==> src/rtl/fir_out_requant.sv <==
// Post-FIR requantizer: discards start-up samples, then decimates, rounds and
// saturates each kept sample to 16 bits and buffers it in a FWFT FIFO.
module fir_out_requant #(
  parameter int SHIFT  = 15,
  parameter int DECIM  = 4,
  parameter int WARMUP = 31,
  parameter int DEPTH  = 8
) (
  input  logic                       CLK,
  input  logic                       reset,
  input  logic signed [31:0]         data_in,
  input  logic                       in_valid,
  input  logic                       clr_flags,
  output logic signed [15:0]         data_out,
  output logic                       out_valid,
  input  logic                       out_ready,
  output logic [$clog2(DEPTH):0]     fifo_level,
  output logic                       sat_flag,
  output logic                       overflow
);

  localparam int AW = $clog2(DEPTH);
  localparam int LW = AW + 1;
  localparam int WW = (WARMUP > 0) ? $clog2(WARMUP + 1) : 1;
  localparam int PW = (DECIM > 1) ? $clog2(DECIM) : 1;
  localparam logic signed [32:0] RND =
    (SHIFT > 0) ? (33'sd1 <<< ((SHIFT > 0) ? SHIFT - 1 : 0)) : '0;
  localparam logic [WW-1:0] WARM_MAX  = WW'(WARMUP);
  localparam logic [PW-1:0] PHASE_MAX = PW'(DECIM - 1);

  logic [WW-1:0]        warm_q, warm_d;
  logic [PW-1:0]        phase_q, phase_d;
  logic signed [15:0]   s1_data_q, s1_data_d;
  logic                 s1_keep_q, s1_keep_d;
  logic [AW-1:0]        wr_ptr_q, wr_ptr_d;
  logic [AW-1:0]        rd_ptr_q, rd_ptr_d;
  logic [LW-1:0]        level_q, level_d;
  logic                 sat_q, sat_d;
  logic                 ovf_q, ovf_d;
  logic signed [15:0]   mem_q [DEPTH];

  logic signed [32:0]   sum;
  logic signed [32:0]   shifted;
  logic signed [15:0]   req;
  logic                 clip;
  logic                 warm_done;
  logic                 keep_now;
  logic                 full;
  logic                 rd_en;
  logic                 wr_en;

  // Round half-up in 33 bits so the rounding add cannot wrap, then clip.
  always_comb begin
    sum     = {data_in[31], data_in} + RND;
    shifted = sum >>> SHIFT;
    clip    = 1'b0;
    req     = shifted[15:0];
    if (shifted > 33'sd32767) begin
      req  = 16'sh7FFF;
      clip = 1'b1;
    end else if (shifted < -33'sd32768) begin
      req  = 16'sh8000;
      clip = 1'b1;
    end
  end

  always_comb begin
    warm_done = (warm_q == WARM_MAX);
    warm_d    = warm_q;
    phase_d   = phase_q;
    keep_now  = 1'b0;
    if (in_valid) begin
      if (!warm_done) begin
        warm_d = warm_q + WW'(1);
      end else begin
        keep_now = (phase_q == '0);
        phase_d  = (phase_q == PHASE_MAX) ? '0 : phase_q + PW'(1);
      end
    end
    s1_keep_d = keep_now;
    s1_data_d = keep_now ? req : s1_data_q;
  end

  // A full FIFO still takes a write when the head leaves in the same cycle.
  always_comb begin
    out_valid = (level_q != '0);
    full      = (level_q == LW'(DEPTH));
    rd_en     = out_valid && out_ready;
    wr_en     = s1_keep_q && (!full || rd_en);
    wr_ptr_d  = wr_en ? wr_ptr_q + AW'(1) : wr_ptr_q;
    rd_ptr_d  = rd_en ? rd_ptr_q + AW'(1) : rd_ptr_q;
    level_d   = level_q + LW'(wr_en) - LW'(rd_en);
    sat_d     = (sat_q && !clr_flags) || (keep_now && clip);
    ovf_d     = (ovf_q && !clr_flags) || (s1_keep_q && full && !rd_en);
    data_out  = out_valid ? mem_q[rd_ptr_q] : '0;
  end

  always_ff @(posedge CLK or negedge reset) begin
    if (!reset) begin
      warm_q    <= '0;
      phase_q   <= '0;
      s1_data_q <= '0;
      s1_keep_q <= 1'b0;
      wr_ptr_q  <= '0;
      rd_ptr_q  <= '0;
      level_q   <= '0;
      sat_q     <= 1'b0;
      ovf_q     <= 1'b0;
    end else begin
      warm_q    <= warm_d;
      phase_q   <= phase_d;
      s1_data_q <= s1_data_d;
      s1_keep_q <= s1_keep_d;
      wr_ptr_q  <= wr_ptr_d;
      rd_ptr_q  <= rd_ptr_d;
      level_q   <= level_d;
      sat_q     <= sat_d;
      ovf_q     <= ovf_d;
    end
  end

  always_ff @(posedge CLK) begin
    if (wr_en) begin
      mem_q[wr_ptr_q] <= s1_data_q;
    end
  end

  assign fifo_level = level_q;
  assign sat_flag   = sat_q;
  assign overflow   = ovf_q;

endmodule

==> config.mk <==
export PLATFORM = ihp-sg13g2
export DESIGN_NAME = fir_out_requant
export DESIGN_NICKNAME = d
export VERILOG_FILES = /design/src/rtl/fir_out_requant.sv
export SDC_FILE = /design/constraint.sdc
export NUM_CORES = 1
export LEC_CHECK = 0
export ABC_AREA = 1
export BUFFER_PORTS_ARGS = -buffer_cell sg13g2_buf_2
export CAP_MARGIN = 40
export CORE_MARGIN = 25
export CORE_UTILIZATION = 40
export DETAILED_ROUTE_END_ITERATION = 8
export GPL_TIMING_DRIVEN = 0
export PLACE_DENSITY_LB_ADDON = 0.2
export SYNTH_ARGS = -nofsm -noshare
export SYNTH_HDL_FRONTEND = slang
export SYNTH_SLANG_ARGS = --single-unit
==> constraint.sdc <==
create_clock -name CLK -period 3.45 [get_ports CLK]
set_input_delay 0.345 -clock CLK [delete_from_list [all_inputs] [get_ports CLK]]
set_output_delay 0.345 -clock CLK [all_outputs]
set_load 0.02 [all_outputs]
==> out/metrics.cfg, run 1 <==
[finish]
drive_above_1_share_pct=10.9
diodes=0
final_cell_mix=168 x nand2_1, 164 x dfrbpq_1, 136 x o21ai_1
fillCellCount=2025
synthToLayoutAreaGrowth_pct=23.1
final_common_cell=nand2_1
layout.nets=1168

[sta]
worst_pin_slew_ps=331
timing.fmax_mhz=447
skew_ps=7.16
finalSetupViolations=0
fin_setup_tns_ps=0
drv_slew=0
period_share_pct=64.8
holdWs_ps=178
drv_fanout=1
min_period_ps=2240
relSlewSlack_pct=86.8
hold_violations=0
rsz0062_at_grt=no

[global_routing]
grt_pass1_wl_um=48600
antenna_found_initial=0
grt_pass1_vias=6731
grt_usage_pct=7.61
grt_max_degree=17
grt_overflow=0

[detailed_routing]
antenna_left=0
routed_via_density=5.78
routed_wirelength_um=32600
wl_metal2_um=16300
metal4_length_um=1550
vias=6548
drt-pass1-iter-count=4
drt-initial-drc-count=363
dr_wl_metal3_um=14700
post-route-drc-count=0
avgRoutedWirePerCell_um=28.8

[yosys]
syn_area_sq_um=14100
ys_warn_count=1
synthCells=853
yosys_register_bits=164
ys_seq_area_share_pct=57.0
synth_area_per_cell_sq_um=16.5
yosysUniqueCellTypes=23
synth_ff_type=dfrbpq_1

[pwr]
leakage_nw=1170
cellPowerDensity_nw_per_um2=395
vdd_drop_max_uv=6330

[clocking]
post_cts_resize_count=0
cts_setup_buffers=0
clock_latency_ps=370
cts_tree=built
cts.sinks=164
clk_pin_slew_ps=20
cts_root_buf=buf_8
clock_path_buffers=3
cts-buffers-inserted=49
ctsHoldBuffers=0
h-tree-depth=5

[floorplanning]
start_util_pct=40.7
die_area_sq_um=56500
pin_count=60
die_x_um=238
core_sq_um=34700
die_h_um=238
rows=49
taps=0

[placement]
dp_hpwl_um=25300
io_buffers=45
routabilityCongestion=0.493

[critical_path]
r2r_slack_ps=1600
startpoint=rd_ptr_q[0]
critPathMaxFanout=8
r2r-end=s1_data_q[13]
cp-end-kind=output pin
path_depth=10
crit_arrival_ps=1890
crit_family=buffers and inverters
crit_top_cell=buf_1
timing.rr.start=warm_q[1]
setup.worst_path.class=register to output pin
cp-endpoint=data_out[7]
crit_buf_inv=6
slowest_stage=buf_1
cp.required_ps=3110
max_stage_delay_ps=220
rr_worst_depth=13
worstPathCellList=buf_1 -> buf_1 -> inv_1 -> buf_1 -> buf_1 -> nand2b_1 -> nand3_1 -> nand3_1 -> and3_1 -> buf_2
start_kind=register

[min_path]
hp-class=primary input to register

[run_status]
status=finished, violations left
violations=fanout limit

[job]
cap_viol_max_count=0

-- worst min-delay path, delay by kind of cell --
kind | cells | cell delay [ps]
AND/OR/NAND/NOR | 2 | 80
buffers and inverters | 2 | 80
-- how the worst min path moves through the flow --
stage	startpoint	endpoint	slack, ps	cells after the start
global route	in_valid	warm_q[4]	160	2
detailed placement	phase_q[1]	phase_q[1]	270	1
global placement	phase_q[1]	phase_q[1]	270	1
finish	clr_flags	sat_flag	180	4
floorplan	phase_q[1]	phase_q[1]	260	1
CTS	clr_flags	sat_flag	160	4
-- logic make-up after synthesis --
logic type             count (synthesis)  share of synthesized area (%)
buffers and inverters                 94                           4.80
AO/OA/AOI/OAI                        192                           13.1
XOR/XNOR                              26                           2.68
AND/OR/NAND/NOR                      376                           22.4
flip-flops                           164                           57.0
other                                  1                         0.0515
-- metal layers --
metal	up-vias	GRT usage, %	part of all wire [%]
Metal2	2974	18.3	50
Metal3	172	12.6	45
Metal4	2	0.121	4.8
Metal1	3400	-	-
Metal5	-	0	0.043
-- synth_stat cells (all sizes together) (10+ instances only) --
cell type  instances  share of area [%]
a21oi             36                2.7
xnor2             17                1.7
o21ai            136                8.7
buf               52                3.2
nand3             72                4.6
nand2b            65                4.2
nor2              26                1.3
a22oi             18                1.4
and3              16                1.4
nand2            180                9.6
nor2b             10               0.64
inv               42                1.6
dfrbpq           164                 57
-- power breakdown --
part	total (W)	switching, W	internal, W
Sequential	0.00318	0.000125	0.00305
Clock	0.00202	0.000638	0.00138
Combinational	0.00167	0.00113	0.000540
Total	0.00686	0.00189	0.00497
-- sequential cells by signal (all words and copies together) (netlist names) --
register and cells:
wr_ptr_q 3, fifo_level 4, phase_q 2, overflow 1, s1_keep_q 1, warm_q 5, sat_flag 1, rd_ptr_q 3
mem_q 128, s1_data_q 16
-- layout make-up --
| class | count | area (sq um) | area share [%] |
|---|---|---|---|
| tie | 128 | 929 | 5.35 |
| sequential | 164 | 8030 | 46.3 |
| clock inverter | 4 | 21.8 | 0.125 |
| timing repair buffer | 100 | 807 | 4.65 |
| multi-input combinational | 594 | 5380 | 31.0 |
| clock buffer | 49 | 1500 | 8.67 |
| inverter | 42 | 229 | 1.32 |
| buffer | 52 | 448 | 2.58 |
-- per-stage QoR --
step / area, sq um / utilization, % / total power (W) / setup WS (ps) / instances
floorplan: 15000 / - / 0.00415 / 1550 / 980
global placement: 15400 / 44.5 / 0.00477 / 1240 / 1025
detailed placement: 15800 / 45.7 / 0.00487 / 916 / 1080
CTS: 17400 / 50.1 / 0.00689 / 1190 / 1133
global route: 17400 / 50.1 / 0.00718 / 1050 / 1133
finish: 17400 / 50.1 / 0.00686 / 1210 / 1133
No activity file was read; power rests on OpenSTA's default activity.
==> run 2: changes to the inputs <==
==> constraint.sdc (replaced) <==
create_clock -name CLK -period 2.1 [get_ports CLK]
set_input_delay 0.21 -clock CLK [delete_from_list [all_inputs] [get_ports CLK]]
set_output_delay 0.21 -clock CLK [all_outputs]
set_load 0.02 [all_outputs]
==> run 2 against run 1 <==
  * Highest routed layer is now Metal4
  * Register-to-register slack worse by 1300 ps
  * Worst setup slack worse by 1100 ps
  * The flow still finishes with violations (fanout limit)
  * Hold slack worse by 140 ps
  * Clock power is 64% higher
  * Sequential power is 64% higher
  * Largest cell class unchanged
==> out/metrics.cfg, run 2 (synthesized netlist as in run 1, its figures left out) <==
[sta]
relSlewSlack_pct=87.1  ; +0.29 points
finalSetupViolations=0  ; unchanged
skew_ps=6.87  ; -0.286 ps
period_share_pct=93.0
drv_slew=0  ; unchanged
min_period_ps=1950
holdWs_ps=41.3  ; -136 ps
hold_violations=0  ; unchanged
timing.fmax_mhz=512
worst_pin_slew_ps=324  ; -7.25 ps
rsz0062_at_grt=no
drv_fanout=1  ; unchanged

[finish]
drive_above_1_share_pct=12.1  ; +1.2 points
largest-register=mem_q
layout.nets=1171  ; +0.26%
final_cell_mix=168 x nand2_1, 164 x dfrbpq_1, 136 x o21ai_1
diodes=0  ; unchanged
final_common_cell=nand2_1
biggestRegsByFlops=mem_q: 128 flops, s1_data_q: 16 flops, warm_q: 5 flops
largest_reg_flops=128  ; unchanged
synthToLayoutAreaGrowth_pct=23.4
layoutNonFillerInstCount=1136  ; +0.26%
design_area_sq_um=17400  ; +0.28%

[detailed_routing]
drt-pass1-iter-count=5  ; +1
avgRoutedWirePerCell_um=28.8  ; +0.15%
vias=6508  ; -0.61%
routed_wirelength_um=32700  ; +0.41%
antenna_left=0  ; unchanged
routed_via_density=5.73  ; -0.87%
drt-initial-drc-count=362  ; -0.28%
post-route-drc-count=0  ; unchanged

[pwr]
leakage_nw=1170  ; -0.16%
intPower_w=0.00819  ; +65%
switchingPower_w=0.00312  ; +65%
cellPowerDensity_nw_per_um2=650  ; +64%
clkPwrFrac_pct=29.3  ; about the same
power_w=0.0113  ; +65%
seqPwrFrac_pct=46.2  ; about the same
vdd_drop_max_uv=10500  ; +65%
combPwrFrac_pct=24.6  ; +0.3 points
swShare_pct=27.6  ; about the same

[global_routing]
grt_max_degree=17  ; unchanged
grt_pass1_wl_um=48600  ; about the same
antenna_found_initial=0  ; unchanged
grt_pass1_vias=6728  ; -0.045%
grt_usage_pct=7.61  ; unchanged
grt_overflow=0  ; unchanged

[placement]
placed_cell_area_sq_um=15800  ; unchanged
dp_cells=1080  ; unchanged
io_buffers=45  ; unchanged
routabilityCongestion=0.493  ; unchanged
dp_hpwl_um=25300  ; unchanged

[clocking]
clock_latency_ps=370  ; about the same
cts_tree=built
cts_root_buf=buf_8
h-tree-depth=5  ; unchanged
cts-buffers-inserted=49  ; unchanged
cts.sinks=164  ; unchanged
clock_path_buffers=3  ; unchanged
clk_pin_slew_ps=20  ; about the same

[critical_path]
crit_arrival_ps=1740  ; -150 ps
setup.worst_path.class=register to output pin
cp-end-kind=output pin
max_stage_delay_ps=170  ; -50 ps
crit_family=buffers and inverters
start_kind=register
slowest_stage=buf_1
cp.required_ps=1890  ; -1220 ps
worstPathCellList=buf_1 -> buf_2 -> nand2_1 -> inv_1 -> buf_1 -> buf_2 -> a22oi_1 -> nand3_1 -> and3_1 -> buf_2
crit_buf_inv=6  ; unchanged
critPathMaxFanout=8  ; unchanged
crit_top_cell=buf_2

[floorplanning]
taps=0  ; unchanged
die_area_sq_um=56500  ; unchanged
pin_count=60  ; unchanged
core_sq_um=34700  ; unchanged
die_h_um=238  ; unchanged
die_x_um=238  ; unchanged
rows=49  ; unchanged
start_util_pct=40.7  ; unchanged

[run_status]
status=finished, violations left
violations=fanout limit

[min_path]
hp-class=primary input to register

[job]
cap_viol_max_count=0  ; unchanged

[run 2: path summary, 6_finish.rpt]
kind                             startpoint             to  slack (ps)  cells after the start
worst min register to register   phase_q[1]     phase_q[1]         280                      1
max in group asynchronous             reset   s1_data_q[4]        1170                      5
worst max register to register    warm_q[1]  s1_data_q[13]         260                     13
min in group asynchronous             reset    wr_ptr_q[2]         200                      2
worst min-delay path              clr_flags       sat_flag          40                      4
worst max-delay path            rd_ptr_q[0]   data_out[13]         150                     10
[run 2: stage by stage]
stage	setup TNS [ps]	setup WS (ps)	util (%)
5_1_grt	0	17.4	50.2
3_3_place_gp	0	26.8	44.5
6_report	0	148	50.2
2_1_floorplan	0	337	-
3_5_place_dp	-2420	-299	45.7
4_1_cts	0	2.79	50.1
[run 2: power groups by stage]
stage	registers, W	logic [W]	clock network [W]
5_1_grt	0.00526	0.00308	0.00348
2_1_floorplan	0.00522	0.00160	0
3_5_place_dp	0.00526	0.00275	0
6_report	0.00522	0.00278	0.00331
4_1_cts	0.00522	0.00277	0.00333
3_3_place_gp	0.00525	0.00260	0
[run 2: cell type report]
class	count	area, sq um
Inverter	42	232
Sequential cell	164	8030
Tie cell	128	929
Clock inverter	4	21.8
Timing Repair Buffer	103	849
Fill cell	2019	17300
Buffer	52	448
Multi-Input combinational cell	594	5390
Clock buffer	49	1500
[run 2: tightest hold or removal path, cell delays in order]
cell     delay, ps
buf_2           50
inv_1           30
nand2_1         40
nand2_1         40
[run 2: routing by layer]
layer | up-vias | GRT usage [%] | routed length (um)
Metal2 | 2950 | 18.3 | 16600
Metal4 | 0 | 0.121 | 1330
Metal1 | 3403 | - | -
Metal5 | - | 0 | 0
Metal3 | 155 | 12.6 | 14800
[run 2: repair_timing]
item                                    4_1_cts  5_1_grt
setup buffers                                 0        3
gates resized for setup                       2       12
hold buffers                                  0        0
endpoints found under the setup margin        3       23
gates cloned                                  0        0
pin swaps                                     0        3
==> run 3: changes to the inputs <==
--- a/config.mk
+++ b/config.mk
@@ -8,6 +8,7 @@
 export ABC_AREA = 1
 export BUFFER_PORTS_ARGS = -buffer_cell sg13g2_buf_2
 export CAP_MARGIN = 40
+export CORE_ASPECT_RATIO = 1.2
 export CORE_MARGIN = 25
 export CORE_UTILIZATION = 40
 export DETAILED_ROUTE_END_ITERATION = 8
==> run 3 against run 2 <==
  * The flow still finishes with violations (fanout limit)
  * Die area grew 0.14%
  * Wire length shrank 3.9%
  * Sequential power about the same
  * First-iteration DRC count decreased by 17%
  * Hold slack gained 1.4 ps
  * Clock-buffer cell count unchanged
  * Sequential share of layout area barely moved
  * Clock skew about the same
  * Total power fell by 0.54%
  * Register-to-register slack about the same
  * Critical path depth did not move
==> out/metrics.cfg, run 3 (synthesized netlist as in run 1, its figures left out) <==
[run_status]
status=finished, violations left
violations=fanout limit

[placement]
routabilityCongestion=0.480  ; -2.8%
dp_hpwl_um=24700  ; -2.3%
post-place-ws_ps=-329  ; -29.7 ps
io_buffers=45  ; unchanged

[sta]
hold_violations=0  ; unchanged
timing.fmax_mhz=516  ; +0.66%
rsz0062_at_grt=no
drv_fanout=1  ; unchanged
worst_slack_ps=160  ; +12.8 ps
fin_setup_tns_ps=0  ; unchanged
finalSetupViolations=0  ; unchanged
worst_pin_slew_ps=325  ; +1.42 ps
holdWs_ps=42.6  ; +1.40 ps
drv_slew=0  ; unchanged
min_period_ps=1940  ; -12.8 ps
period_share_pct=92.4  ; -0.61 points
relSlewSlack_pct=87.0  ; about the same
skew_ps=7.03  ; +0.157 ps

[detailed_routing]
vias=6472  ; -0.55%
routed_wirelength_um=31500  ; -3.9%
antenna_left=0  ; unchanged
drt-pass1-iter-count=4  ; -1
routed_via_density=5.70  ; -0.47%
drt-initial-drc-count=299  ; -17%
avgRoutedWirePerCell_um=27.7  ; -3.8%
post-route-drc-count=0  ; unchanged

[finish]
diodes=0  ; unchanged
synthToLayoutAreaGrowth_pct=23.4  ; about the same
fillCellCount=2057  ; +1.9%
seq_area_sq_um=8030  ; unchanged
biggestRegsByFlops=mem_q: 128 flops, s1_data_q: 16 flops, warm_q: 5 flops
layout.nets=1170  ; -0.085%
final_common_cell=nand2_1
largest-register=mem_q
largest_reg_flops=128  ; unchanged
multiInputGateArea_sq_um=5390  ; unchanged
final_cell_mix=168 x nand2_1, 164 x dfrbpq_1, 136 x o21ai_1
drive_above_1_share_pct=11.6  ; -0.43 points

[critical_path]
setup.worst_path.class=register to output pin
start_kind=register
r2r-end=s1_data_q[14]
worstPathCellList=buf_1 -> buf_2 -> inv_1 -> buf_1 -> buf_2 -> nand2b_1 -> nand3_1 -> nand3_1 -> and3_1 -> buf_2
crit_buf_inv=6  ; unchanged
critPathMaxFanout=8  ; unchanged
rr_worst_depth=13  ; unchanged
max_stage_delay_ps=180  ; about the same
cp-end-kind=output pin
timing.rr.start=warm_q[1]
cp.required_ps=1890  ; about the same
r2r_slack_ps=260  ; about the same
slowest_stage=buf_2
crit_arrival_ps=1730  ; about the same
crit_top_cell=buf_2
path_depth=10  ; unchanged
crit_family=buffers and inverters

[floorplanning]
start_util_pct=40.4  ; -0.24 points
pin_count=60  ; unchanged
die_x_um=221  ; -6.9%
core_sq_um=34900  ; +0.60%
taps=0  ; unchanged
rows=54  ; +10%
die_h_um=256  ; +7.5%
die_area_sq_um=56600  ; +0.14%

[global_routing]
grt_pass1_vias=6830  ; +1.5%
grt_max_degree=17  ; unchanged
grt_usage_pct=7.58  ; -0.036 points
antenna_found_initial=0  ; unchanged
grt_overflow=0  ; unchanged
grt_pass1_wl_um=47400  ; -2.4%

[clocking]
clk_pin_slew_ps=30  ; about the same
cts-buffers-inserted=49  ; unchanged
clock_latency_ps=370  ; about the same
cts_tree=built
cts.sinks=164  ; unchanged
cts_root_buf=buf_8
h-tree-depth=5  ; unchanged
clock_path_buffers=3  ; unchanged

[job]
cap_viol_max_count=0  ; unchanged

[pwr]
vdd_drop_max_uv=20500  ; +96%
leakage_nw=1180  ; +1.1%
power_w=0.0113  ; -0.54%
cellPowerDensity_nw_per_um2=647  ; -0.53%

[min_path]
hp-start=clr_flags
hold_path_depth=4  ; unchanged
hp-class=primary input to register
worst_hold_path.endpoint=sat_flag

[run 3: what timing repair did]
item,4_1_cts,5_1_grt
gates resized for setup,3,5
endpoints found under the hold margin,0,1
endpoints found under the setup margin,4,19
hold buffers,0,1
setup buffers,0,2
pin swaps,0,2
[run 3: layout make-up]
type | instances | area share (%)
Buffer | 52 | 2.58
Clock buffer | 49 | 8.64
Clock inverter | 4 | 0.125
Inverter | 42 | 1.31
Multi-Input combinational cell | 594 | 31.0
Sequential cell | 164 | 46.2
Tie cell | 128 | 5.34
Timing Repair Buffer | 102 | 4.89
[run 3: worst max-delay path by stage]
| stage | slack, ps | startpoint | to |
|---|---|---|---|
| after floorplan | 340 | data_in[14] | s1_data_q[11] |
| after global placement | -60 | data_in[14] | s1_data_q[10] |
| after detailed placement | -330 | data_in[14] | s1_data_q[8] |
| after CTS | 30 | rd_ptr_q[0] | data_out[10] |
| after global routing | 0.4 | warm_q[1] | s1_data_q[12] |
| final | 160 | rd_ptr_q[0] | data_out[7] |
[run 3: metrics by stage]
| step | cell area, sq um | util (%) | instances |
|---|---|---|---|
| detailed placement | 15800 | 45.4 | 1079 |
| finish | 17400 | 49.9 | 1135 |
| global placement | 15400 | 44.2 | 1025 |
| floorplan | 15000 | - | 980 |
| global route | 17400 | 49.9 | 1135 |
| CTS | 17400 | 49.8 | 1132 |
[run 3: worst min-delay path, delay by kind of cell]
kind          cells  cell delay (ps)
simple gates      2               90
buf+inv           2               80
[run 3: metal layers]
layer	GRT usage (%)	wire [um]	vias up
Metal5	0	14	-
Metal4	0.418	1510	6
Metal3	12.1	13700	128
Metal2	18.4	16200	2932
Metal1	-	-	3406
[run 3: power by group]
part	total [W]	internal (W)	switching, W
sequential	0.00522	0.00502	0.000207
clock	0.00331	0.00226	0.00105
combinational	0.00272	0.000904	0.00181
total	0.0113	0.00818	0.00307
